===== src/rtl/y86_pkg.sv =====
// rtl/y86_pkg.sv - shared width and ALU opcode constants for the Y86-64 execute stage
package y86_pkg;
  localparam int WIDTH = 64;

  // Opcode is {s0,s1}
  localparam logic [1:0] ALU_ADD = 2'b00;
  localparam logic [1:0] ALU_SUB = 2'b10;
  localparam logic [1:0] ALU_AND = 2'b01;
  localparam logic [1:0] ALU_XOR = 2'b11;
endpackage


===== src/rtl/y86_addsub64.sv =====
// rtl/y86_addsub64.sv - combinational adder/subtractor: x + (y ^ {sub}) + sub, with signed overflow
module y86_addsub64 #(
  parameter int WIDTH = y86_pkg::WIDTH
) (
  input  logic [WIDTH-1:0] x,
  input  logic [WIDTH-1:0] y,
  input  logic             sub,
  output logic [WIDTH-1:0] sum,
  output logic             overflow
);
  logic [WIDTH-1:0] y_eff;

  assign y_eff = y ^ {WIDTH{sub}};
  assign sum   = x + y_eff + {{(WIDTH-1){1'b0}}, sub};

  // Overflow judged on the effective (possibly inverted) operand, so one rule covers add and subtract
  assign overflow = (x[WIDTH-1] == y_eff[WIDTH-1]) && (sum[WIDTH-1] != x[WIDTH-1]);
endmodule


===== src/rtl/y86_alu64.sv =====
// rtl/y86_alu64.sv - registered four-function Y86-64 ALU with overflow, zero and sign flags
module y86_alu64
  import y86_pkg::*;
#(
  parameter int WIDTH = y86_pkg::WIDTH
) (
  input  logic             clk,
  input  logic             rst,
  input  logic             s0,
  input  logic             s1,
  input  logic [WIDTH-1:0] a,
  input  logic [WIDTH-1:0] b,
  output logic [WIDTH-1:0] sum,
  output logic [WIDTH-1:0] diff,
  output logic [WIDTH-1:0] and_out,
  output logic [WIDTH-1:0] xor_out,
  output logic             overflow,
  output logic [WIDTH-1:0] result,
  output logic             zf,
  output logic             sf
);
  logic [WIDTH-1:0] add_res;
  logic [WIDTH-1:0] sub_res;
  logic [WIDTH-1:0] and_res;
  logic [WIDTH-1:0] xor_res;
  logic [WIDTH-1:0] sel_res;
  logic             add_ovf;
  logic             sub_ovf;
  logic             sel_ovf;

  y86_addsub64 #(.WIDTH(WIDTH)) u_add (
    .x(a), .y(b), .sub(1'b0), .sum(add_res), .overflow(add_ovf)
  );

  // subq computes b - a, hence the swapped operands
  y86_addsub64 #(.WIDTH(WIDTH)) u_sub (
    .x(b), .y(a), .sub(1'b1), .sum(sub_res), .overflow(sub_ovf)
  );

  assign and_res = a & b;
  assign xor_res = a ^ b;

  always_comb begin
    sel_res = add_res;
    sel_ovf = add_ovf;
    case ({s0, s1})
      ALU_ADD: begin sel_res = add_res; sel_ovf = add_ovf; end
      ALU_SUB: begin sel_res = sub_res; sel_ovf = sub_ovf; end
      ALU_AND: begin sel_res = and_res; sel_ovf = 1'b0;    end
      ALU_XOR: begin sel_res = xor_res; sel_ovf = 1'b0;    end
    endcase
  end

  always_ff @(posedge clk) begin
    if (rst) begin
      sum      <= '0;
      diff     <= '0;
      and_out  <= '0;
      xor_out  <= '0;
      overflow <= 1'b0;
      result   <= '0;
      zf       <= 1'b0;
      sf       <= 1'b0;
    end else begin
      sum      <= add_res;
      diff     <= sub_res;
      and_out  <= and_res;
      xor_out  <= xor_res;
      overflow <= sel_ovf;
      result   <= sel_res;
      zf       <= (sel_res == '0);
      sf       <= sel_res[WIDTH-1];
    end
  end
endmodule


===== config.mk =====
export PLATFORM = asap7
export DESIGN_NAME = y86_alu64
export DESIGN_NICKNAME = d
export VERILOG_FILES = /design/src/rtl/y86_pkg.sv /design/src/rtl/y86_addsub64.sv /design/src/rtl/y86_alu64.sv
export SDC_FILE = /design/constraint.sdc
export NUM_CORES = 1
export LEC_CHECK = 0
export ABC_AREA = 1
export ABC_CLOCK_PERIOD_IN_PS = 480
export BUFFER_PORTS_ARGS = -buffer_cell BUFx2_ASAP7_75t_R
export CORE_MARGIN = 1
export CORE_UTILIZATION = 33
export CORNER = BC
export CTS_BUF_LIST = BUFx2_ASAP7_75t_R BUFx4_ASAP7_75t_R BUFx8_ASAP7_75t_R
export DETAILED_ROUTE_END_ITERATION = 8
export HOLD_SLACK_MARGIN = 10.0
export SLEW_MARGIN = 30
export SYNTH_ARGS = -nofsm -noshare
export SYNTH_HDL_FRONTEND = slang
export SYNTH_HIERARCHICAL = 1
export SYNTH_MINIMUM_KEEP_SIZE = 0
export SYNTH_SLANG_ARGS = --single-unit

===== constraint.sdc =====
# times in ps, capacitances in fF
create_clock -name clk -period 480 [get_ports clk]
set_input_delay 96 -clock clk [delete_from_list [all_inputs] [get_ports clk]]
set_output_delay 96 -clock clk [all_outputs]
set_load 0.5 [all_outputs]

==> reports/qor.yml, run 1 <==
status:
  status: "finished, final reports clean"
yosys:
  syn_area_um2: 486.5
  syn_avg_cell_area_um2: 0.1156
  yosysSeqAreaShare_pct: 19.30
  async_reset_ff_share_pct: 0
  yosys_register_bits: 322
  synth_flop_cell: "DFFHQNx1"
  yosysUniqueCellTypes: 36
  syn_inst: 4207
  yosysWarnings: 34
routing:
  avgViaCountPerCell: 7.324
  vias: 37760
  wl_m4_um: 2099
  wl_m2_um: 6745
  routedWlPerCell_um: 3.469
  drc: 0
  antenna_left: 0
  drt_iter0_drc: 551
  m3_length_um: 8130
  firstDrtPassIters: 4
  wirelength_um: 17880
setup_path:
  crit_chain: "BUFx2 > NAND2x1 > OAI21x1 > FAx1 > INVx1 > NAND3x1 > AOI21x1 > AOI21x1 > OAI21x1 > XOR2x2 > NAND2x1 > NAND2x1 > NOR3x1 > NAND2x1 > NOR2x1 > NAND2x1 > NOR2x1 > NAND2x1 > NOR3x1"
  start_kind: "input port"
  cp_top_family: "simple AND/OR/NAND/NOR gates"
  slowest_delay_ps: 35
  startpoint: "b[0]"
  cpMostUsedCell: "NAND2x1"
  path_max_fanout: 8
  critPathBufInv: 2
  critical_path.endpoint_type: "register"
  cp_slowest_cell: "FAx1"
  critPathKind: "input port to register"
  crit_arrival_ps: 465
  required_ps: 545
timing:
  setup_tns_ps: 0
  maxSlewHeadroom_pct: 38.51
  finalSetupViolations: 0
  fin_crit_sh_pct: 83.36
  fmax_mhz: 2499
  period_minus_slack_ps: 400.1
  worst_pin_slew_ps: 196.8
  rsz0062_at_grt: "false"
  final_hold_viol_count: 0
  timing.final.ws_setup_ps: 79.87
  slew_viol_final: 0
place:
  hpwl_um: 15900
  pre_cts_ws_ps: 12.01
  io_buffer_count: 454
  gp_congestion: 0.6708
clock_network:
  cts_setup_buffers: 0
  numClockSinks: 322
  clkTransAtPathRegs_ps: 12
  numCtsBuffers: 41
  cts_root_buf: "BUFx8"
  htreeDepth: 2
  clockBufferDepth: 3
  post_cts_resized: 0
  ctsHoldBuffers: 0
  cts_tree: "done"
layout:
  syn_to_final_growth_pct: 11.98
  drive_above_1_share_pct: 34.94
  antenna_cells: 0
  nets: 4907
min_path:
  worstHoldStart: "a[0]"
  holdPathStages: 2
  hp-class: "input port to register"
  min_to: "and_out[0]"
global_routing:
  grt_use_total_pct: 12.79
  grt_pass1_vias: 32820
  grt_pass1_wl_um: 23680
  grt_max_degree: 73
  overflow: 0
die:
  rows: 141
  die_x_um: 40.40
  coreArea_um2: 1460
  die_area_um2: 1632
  die_h_um: 40.40
  start_util_pct: 33.33
  io_pins: 455
pwr:
  peakVddDrop_uv: 3736
  p_per_area_nw_per_um2: 8428
  leakage_nw: 349.0
job:
  max-cap-violations: 0
[Yosys cell counts, drive strengths merged, types with 37 or more instances]
library cell | n | area (um^2)
OAI21 | 420 | 48.99
BUF | 77 | 8.573
DFFHQN | 322 | 93.90
INV | 774 | 35.44
NOR3 | 54 | 8.661
OA21 | 60 | 6.124
NOR2 | 714 | 68.41
NAND2 | 665 | 65.23
AND3 | 37 | 3.237
XNOR2 | 155 | 24.92
AND2 | 206 | 19.30
XOR2 | 320 | 52.02
NAND3 | 99 | 15.88
AOI21 | 261 | 30.44
[power breakdown]
group	internal, mW	leakage [nW]	switching, mW
sequential	1.20	51.7	0.0414
clock	0.485	8.39	0.402
combinational	0.939	289	1.53
[metal layers]
| metal | vias to the layer above | global-route usage (%) | share of wire, % |
|---|---|---|---|
| M7 | - | 0 | 0 |
| M6 | 0 | 0 | 0 |
| M5 | 0 | 3.866 | 5.1 |
| M4 | 482 | 5.544 | 12 |
| M3 | 2532 | 24.75 | 45 |
| M2 | 20890 | 28.54 | 38 |
| M1 | 13850 | - | - |
[through the flow]
stage                     util [%]  instance area [um^2]  std cells  hold WS (ps)  total power [mW]
after CTS                    37.32                 544.8       5155         40.31             4.585
final                        37.32                 544.8       5155         49.29             4.592
after global routing         37.32                 544.8       5155         43.13             4.719
after global placement       36.62                 534.5       5083         121.1             3.704
after floorplan                  -                 486.6       4209         96.01             3.108
after detailed placement     36.62                 534.5       5083         120.5             3.707
[kinds of logic (layout without fill, tap and decap cells)]
family	count (synthesis)	in the layout	synth area share [%]
fa+ha+maj	2	2	0.08391
other cells	2	4	0.01798
simple gates	1780	1780	37.25
compound gates	775	775	18.49
xor+xnor	475	475	15.81
flops	322	322	19.30
buf+inv	851	1444	9.048
[state kept, by name (all words and copies together), names as in the netlist]
name / cells
result: 64
diff: 64
xor_out: 64
and_out: 64
zf: 1
overflow: 1
sum: 64
[layout make-up]
class / instances / area [um^2]
Inverter: 774 / 35.47
Multi-Input combinational cell: 3032 / 348.5
Timing Repair Buffer: 598 / 46.13
Sequential cell: 322 / 93.90
Tie cell: 4 / 0.1750
Fill cell: 7400 / 914.8
Tap cell: 353 / 10.29
Clock buffer: 59 / 9.098
Clock inverter: 13 / 1.225
[worst max-delay path by stage]
stage / depth (start not counted) / slack, ps / endpoint
floorplan: 22 / 92 / zf
global placement: 19 / 16 / zf
detailed placement: 19 / 12 / zf
CTS: 19 / 100 / zf
global route: 19 / 79 / zf
finish: 19 / 80 / zf
[cell usage in the layout (no fill, tap or decap), types with 16 or more instances in the layout]
cell type  count
AND3x1        37
XOR2x1        48
XOR2x2       272
NAND2x1      544
XNOR2x2      151
INVx1        678
NOR2x2       102
INVx2         87
NOR2x1       612
DFFHQNx1     322
BUFx8         47
BUFx2        465
NAND2x2      121
AND2x4        22
BUFx3        137
NAND3x1       99
NOR3x1        54
INVx3         16
AOI21x1      261
OAI21x1      420
OA21x2        60
AND2x2       184
(Power assumes the default switching activity.)
==> run 2, diff against run 1 <==
--- a/config.mk
+++ b/config.mk
@@ -5,8 +5,8 @@
 export SDC_FILE = /design/constraint.sdc
 export NUM_CORES = 1
 export LEC_CHECK = 0
-export ABC_AREA = 1
-export ABC_CLOCK_PERIOD_IN_PS = 480
+export ABC_AREA = 0
+export ABC_CLOCK_PERIOD_IN_PS = 390
 export BUFFER_PORTS_ARGS = -buffer_cell BUFx2_ASAP7_75t_R
 export CORE_MARGIN = 1
 export CORE_UTILIZATION = 33
==> constraint.sdc (replaced) <==
# times in ps, capacitances in fF
create_clock -name clk -period 390 [get_ports clk]
set_input_delay 78 -clock clk [delete_from_list [all_inputs] [get_ports clk]]
set_output_delay 78 -clock clk [all_outputs]
set_load 0.5 [all_outputs]
==> reports/qor.yml, run 2 <==
layout:
  antenna_cells: 0  # unchanged
  multiInputGateArea_um2: 316.7  # -9.1%
  drive_above_1_share_pct: 51.65  # +17 points
  nets: 5242  # +6.8%
  fill_cells: 7039  # -4.9%
  seq_area_um2: 93.90  # unchanged
  final_common_cell: "BUFx3"
  syn_to_final_growth_pct: 26.50
  layout_common_cells: "BUFx3 (825), INVx1 (535), BUFx2 (462)"
pwr:
  fin_total_pwr_mw: 5.599  # +22%
  switching_power_mw: 1.894  # -3.9%
  leakage_nw: 383.5  # +9.9%
  p_comb_share_pct: 53.7  # about the same
  swShare_pct: 33.83  # -9.1 points
  p_seq_share_pct: 27.1  # about the same
  power_frac_clock_pct: 19.2  # about the same
  p_per_area_nw_per_um2: 9850  # +17%
  peakVddDrop_uv: 3893  # +4.2%
  p_int_mw: 3.705  # +41%
timing:
  worst_pin_slew_ps: 886.8  # +690.1 ps
  period_minus_slack_ps: 415.5
  timing.final.ws_setup_ps: -25.48  # -105.3 ps
  setup_tns_ps: -25.48  # -25.48 ps
  fmax_mhz: 2407
  maxSlewHeadroom_pct: -177.1  # -220 points
  slew_viol_final: 316  # +316
  finalSetupViolations: 1  # +1
  rsz0062_at_grt: "true"
  fin_crit_sh_pct: 106.5
  final_hold_viol_count: 0  # unchanged
status:
  violations: "slew limit, setup timing"
  status: "finished, violations left"
job:
  max-cap-violations: 0  # unchanged
yosys:
  yosys.area.top_type: "DFFHQNx1"
  syn_avg_cell_area_um2: 0.1152  # -0.39%
  syn_area_um2: 449.4  # -7.6%
  yosysWarnings: 34  # unchanged
  yosysTopAreaCellShare_pct: 20.89  # +1.6 points
  yosys-top-cells-count: "INVx1 (537), AO21x1 (421), AND2x2 (379)"
  yosysSeqAreaShare_pct: 20.89  # +1.6 points
  syn_inst: 3901  # -7.3%
  synthTopCellsByArea: "DFFHQNx1 (21%), XNOR2x2 (13%), AO21x1 (8.2%)"
  yosysUniqueCellTypes: 48  # +33%
  synth_flop_cell: "DFFHQNx1"
  yosys_register_bits: 322  # unchanged
  synth_nets: 4035
  async_reset_ff_share_pct: 0  # unchanged
  synth_most_common_cell: "INVx1"
die:
  io_pins: 455  # unchanged
  die_x_um: 38.90  # -3.7%
  die_area_um2: 1513  # -7.3%
  die_h_um: 38.90  # -3.7%
  rows: 136  # -3.5%
  coreArea_um2: 1352  # -7.3%
  start_util_pct: 33.23  # -0.10 points
place:
  hpwl_um: 13260  # -17%
  io_buffer_count: 454  # unchanged
  pre_cts_ws_ps: -104.9  # -116.9 ps
  gp_congestion: 0.6377  # -4.9%
routing:
  antenna_left: 0  # unchanged
  drt_iter0_drc: 1180  # +110%
  drc: 0  # unchanged
  avgViaCountPerCell: 7.429  # +1.4%
  routedWlPerCell_um: 2.920  # -16%
  firstDrtPassIters: 5  # +1
  wirelength_um: 16000  # -11%
  vias: 40700  # +7.8%
global_routing:
  grt_util_m4_pct: 4.887  # -0.66 points
  gr-usage-m2_pct: 31.37  # +2.8 points
  grt-busiest-layer: "M2"
  grt_use_total_pct: 12.09  # -0.70 points
  grt_max_degree: 191  # +160%
  overflow: 0  # unchanged
  grt_pass1_wl_um: 22090  # -6.7%
  grt_pass1_vias: 34880  # +6.3%
  use_m3_pct: 20.91  # -3.8 points
setup_path:
  critical_path.endpoint_type: "register"
  required_ps: 446  # -99 ps
  path_max_fanout: 8  # unchanged
  cpMostUsedCell: "AND5x1"
  start_kind: "input port"
  critPathKind: "input port to register"
  crit_chain: "BUFx2 > BUFx3 > AND2x2 > AO221x1 > AO32x1 > NAND3x1 > AND5x1 > OA31x2 > OA21x2 > OA21x2 > XNOR2x1 > NOR2x1 > AO21x1 > AO21x1 > AND4x1 > AND5x1 > AND5x1 > AND4x1"
  cp_slowest_cell: "AND5x1"
  slowest_delay_ps: 34  # about the same
  startpoint: "b[17]"
  crit_arrival_ps: 471  # +6 ps
clock_network:
  htreeDepth: 2  # unchanged
  clockBufferDepth: 3  # unchanged
  ctsHoldBuffers: 0  # unchanged
  cts_root_buf: "BUFx8"
  cts_tree: "done"
  numClockSinks: 322  # unchanged
  clkTransAtPathRegs_ps: 12  # about the same
  numCtsBuffers: 40  # -2.4%
min_path:
  worstHoldStart: "b[35]"
  hp-class: "input port to register"
run 2: cell types whose count changed in the layout (fill, tap and decap cells not counted), sizes merged, moves of 166 or more:
cell / previous run / this run
AND2: 206 / 379
AND3: 37 / 256
AO21: 9 / 421
AO221: 0 / 166
AOI21: 261 / 87
BUF: 657 / 1393
INV: 786 / 555
NAND2: 665 / 182
NOR2: 714 / 254
OAI21: 420 / 42
XNOR2: 155 / 406
XOR2: 320 / 42
run 2: layer usage:
metal	up-vias	wire length [um]
M5	10	501
M1	15510	-
M3	2957	6611
M7	-	0
M4	396	2191
M6	0	9
M2	21830	6683
run 2: area by class of cell:
class / instances / share of cell area, %
Clock inverter: 15 / 0.1949
Inverter: 540 / 4.176
Tie cell: 2 / 0.01539
Sequential cell: 322 / 16.52
Timing Repair Buffer: 1336 / 20.10
Clock buffer: 57 / 1.539
Tap cell: 341 / 1.749
Multi-Input combinational cell: 2866 / 55.71
run 2: per-stage QoR:
step	cell area (um^2)	instances	hold WS, ps	utilization, %
after floorplan	449.4	3901	77.46	-
after global placement	558.0	5404	100.0	41.26
after detailed placement	558.0	5404	100.3	41.26
after CTS	568.3	5477	17.66	42.02
after global routing	568.5	5479	21.07	42.04
final	568.5	5479	27.15	42.04
run 2: cells by family (layout without fill, tap and decap cells):
family,count (synthesis),in the layout,synth area share [%]
AO/OA/AOI/OAI,1121,1121,27.96
XOR/XNOR,448,448,16.10
adder cells (fa/ha/maj),56,56,1.668
buffers and inverters,711,1948,8.634
flip-flops,322,322,20.89
other,2,2,0.01947
AND/OR/NAND/NOR,1241,1241,24.72
run 2: power by group through the flow:
stage               logic [mW]  clock network, mW  registers [mW]
finish                    3.01               1.08            1.52
global route              3.09               1.13            1.52
CTS                       2.93               1.09            1.52
detailed placement        2.93                  0            1.55
global placement          2.92                  0            1.55
floorplan                 1.82                  0            1.54
run 2: final timing paths:
kind | endpoint | cells past startpoint
min | and_out[35] | 2
max | zf | 18
run 2: worst max-delay path, delay by kind of cell:
family | cells | cell delay (ps)
AO/OA/AOI/OAI | 7 | 145
AND/OR/NAND/NOR | 8 | 189
buffers and inverters | 2 | 41
XOR/XNOR | 1 | 10
run 2: what timing repair did:
action	CTS	global route
setup buffers	1	2
resized for setup	9	2
pin swaps	15	9
endpoints found under the setup margin	1	1
==> run 3, diff against run 2 <==
--- a/config.mk
+++ b/config.mk
@@ -9,11 +9,12 @@
 export ABC_CLOCK_PERIOD_IN_PS = 390
 export BUFFER_PORTS_ARGS = -buffer_cell BUFx2_ASAP7_75t_R
 export CORE_MARGIN = 1
-export CORE_UTILIZATION = 33
+export CORE_UTILIZATION = 61
 export CORNER = BC
 export CTS_BUF_LIST = BUFx2_ASAP7_75t_R BUFx4_ASAP7_75t_R BUFx8_ASAP7_75t_R
 export DETAILED_ROUTE_END_ITERATION = 8
 export HOLD_SLACK_MARGIN = 10.0
+export PLACE_DENSITY = 0.91
 export SLEW_MARGIN = 30
 export SYNTH_ARGS = -nofsm -noshare
 export SYNTH_HDL_FRONTEND = slang
==> reports/qor.yml, run 3 (synthesized netlist as in run 2, its figures left out) <==
status:
  status: "finished, violations left"
  violations: "slew limit, setup timing"
pwr:
  fin_total_pwr_mw: 5.554  # -0.82%
  p_per_area_nw_per_um2: 9907  # +0.58%
  peakVddDrop_uv: 8774  # +130%
  leakage_nw: 379.1  # -1.2%
timing:
  finalSetupViolations: 1  # unchanged
  maxSlewHeadroom_pct: -103.9  # +73 points
  fmax_mhz: 2459  # +2.2%
  period_minus_slack_ps: 406.7  # -8.786 ps
  final_hold_viol_count: 0  # unchanged
  slew_viol_final: 192  # -39%
  rsz0062_at_grt: "true"
  worst_pin_slew_ps: 652.6  # -234.2 ps
  fin_crit_sh_pct: 104.3  # -2.3 points
  timing.final.ws_setup_ps: -16.69  # +8.786 ps
routing:
  drc: 0  # unchanged
  top_layer_used: "M7"
  avgViaCountPerCell: 8.122  # +9.3%
  wl_m2_um: 4431  # -34%
  wirelength_um: 15210  # -4.9%
  vias: 43350  # +6.5%
  m3_length_um: 6544  # -1.0%
  wl_m4_um: 3427  # +56%
  drt_iter0_drc: 1506  # +28%
  routedWlPerCell_um: 2.849  # -2.4%
  antenna_left: 0  # unchanged
  firstDrtPassIters: 5  # unchanged
clock_network:
  ctsHoldBuffers: 0  # unchanged
  clockBufferDepth: 3  # unchanged
  cts_root_buf: "BUFx8"
  htreeDepth: 2  # unchanged
  numClockSinks: 322  # unchanged
  numCtsBuffers: 38  # -5.0%
  cts_tree: "done"
  clkTransAtPathRegs_ps: 12  # about the same
die:
  die_area_um2: 849.2  # -44%
  coreArea_um2: 731.9  # -46%
  io_pins: 455  # unchanged
  rows: 100  # -26%
  start_util_pct: 61.40  # +28 points
  die_h_um: 29.14  # -25%
  die_x_um: 29.14  # -25%
setup_path:
  critPathBufInv: 2  # unchanged
  path_max_fanout: 13  # +5
  slowest_delay_ps: 32  # -2 ps
  required_ps: 446  # about the same
  start_kind: "input port"
  critPathKind: "input port to register"
  crit_chain: "BUFx6f > BUFx3 > AO21x1 > OA211x2 > OAI22x1 > AO22x1 > AO221x2 > AO21x1 > OA21x2 > OA21x2 > OA21x2 > XNOR2x1 > AOI211x1 > AO21x1 > AND4x1 > AND5x1 > AND5x1 > AND4x1"
  startpoint: "b[0]"
  cp_top_family: "compound AO/OA/AOI/OAI gates"
  cp_slowest_cell: "AO221x2"
  critical_path.endpoint_type: "register"
  crit_arrival_ps: 462  # -9 ps
place:
  gp_congestion: 0.6990  # +9.6%
  dp_cells: 5264  # -2.6%
  io_buffer_count: 454  # unchanged
  pre_cts_ws_ps: -98.25  # +6.604 ps
  hpwl_um: 11880  # -10%
min_path:
  hp-class: "input port to register"
  worstHoldStart: "rst"
layout:
  antenna_cells: 0  # unchanged
  syn_to_final_growth_pct: 24.75
  final_common_cell: "BUFx3"
  layout_common_cells: "BUFx3 (799), INVx1 (535), BUFx2 (455)"
  drive_above_1_share_pct: 51.16  # -0.49 points
  final_cell_count_no_fill: 5337  # -2.6%
  nets: 5196  # -0.88%
global_routing:
  grt_pass1_vias: 37950  # +8.8%
  overflow: 0  # unchanged
  grt_pass1_wl_um: 21720  # -1.7%
  grt_max_degree: 191  # unchanged
  grt_use_total_pct: 20.38  # +8.3 points
job:
  max-cap-violations: 0  # unchanged
==> run 3: cell count changes in the layout (fill, tap and decap cells not counted), moves of 2 or more <==
cell,change
BUFx3,-26
BUFx6f,-17
BUFx2,-7
INVx5,-2
INVx6,+2
==> run 3: layout make-up <==
| type | count | area [um^2] |
|---|---|---|
| clock buffer | 50 | 8.238 |
| clock inverter | 14 | 1.064 |
| fill | 3040 | 171.3 |
| inverter | 540 | 23.74 |
| multi-input combinational | 2866 | 316.9 |
| sequential | 322 | 93.90 |
| tap | 251 | 7.319 |
| tie | 2 | 0.08748 |
| timing repair buffer | 1292 | 109.4 |
==> run 3: repair_timing <==
| item | in CTS | in global routing |
|---|---|---|
| cloned | 0 | 0 |
| pin swaps | 22 | 6 |
| setup endpoints to repair | 1 | 1 |
| setup buffers | 8 | 1 |
| resized for setup | 11 | 0 |
==> run 3: report_power, final <==
| part | internal (mW) | switching [mW] |
|---|---|---|
| Sequential | 1.47 | 0.0520 |
| Combinational | 1.64 | 1.36 |
| Clock | 0.553 | 0.487 |
| Total | 3.65 | 1.90 |
==> run 3: path summary, 6_finish.rpt <==
path | end | depth (start not counted) | slack (ps)
min | result[63] | 2 | 24
max | zf | 18 | -17
==> run 3: layer usage <==
layer  up-vias  track usage [%]
M7           -           0.2745
M2       21750            44.62
M5          56            5.611
M6           4         0.007215
M1       15410                -
M4         821            12.75
M3        5303            37.37
==> run 3: stage by stage <==
step | hold slack [ps] | util [%] | setup TNS, ps | instance area [um^2]
final | 23.79 | 76.59 | -16.69 | 560.6
after detailed placement | 93.37 | 75.15 | -708.0 | 550.0
after global routing | 19.91 | 76.59 | -16.28 | 560.6
after global placement | 93.02 | 75.15 | -556.5 | 550.0
after floorplan | 77.46 | - | -55.57 | 449.4
after CTS | 18.22 | 76.58 | -5.860 | 560.5
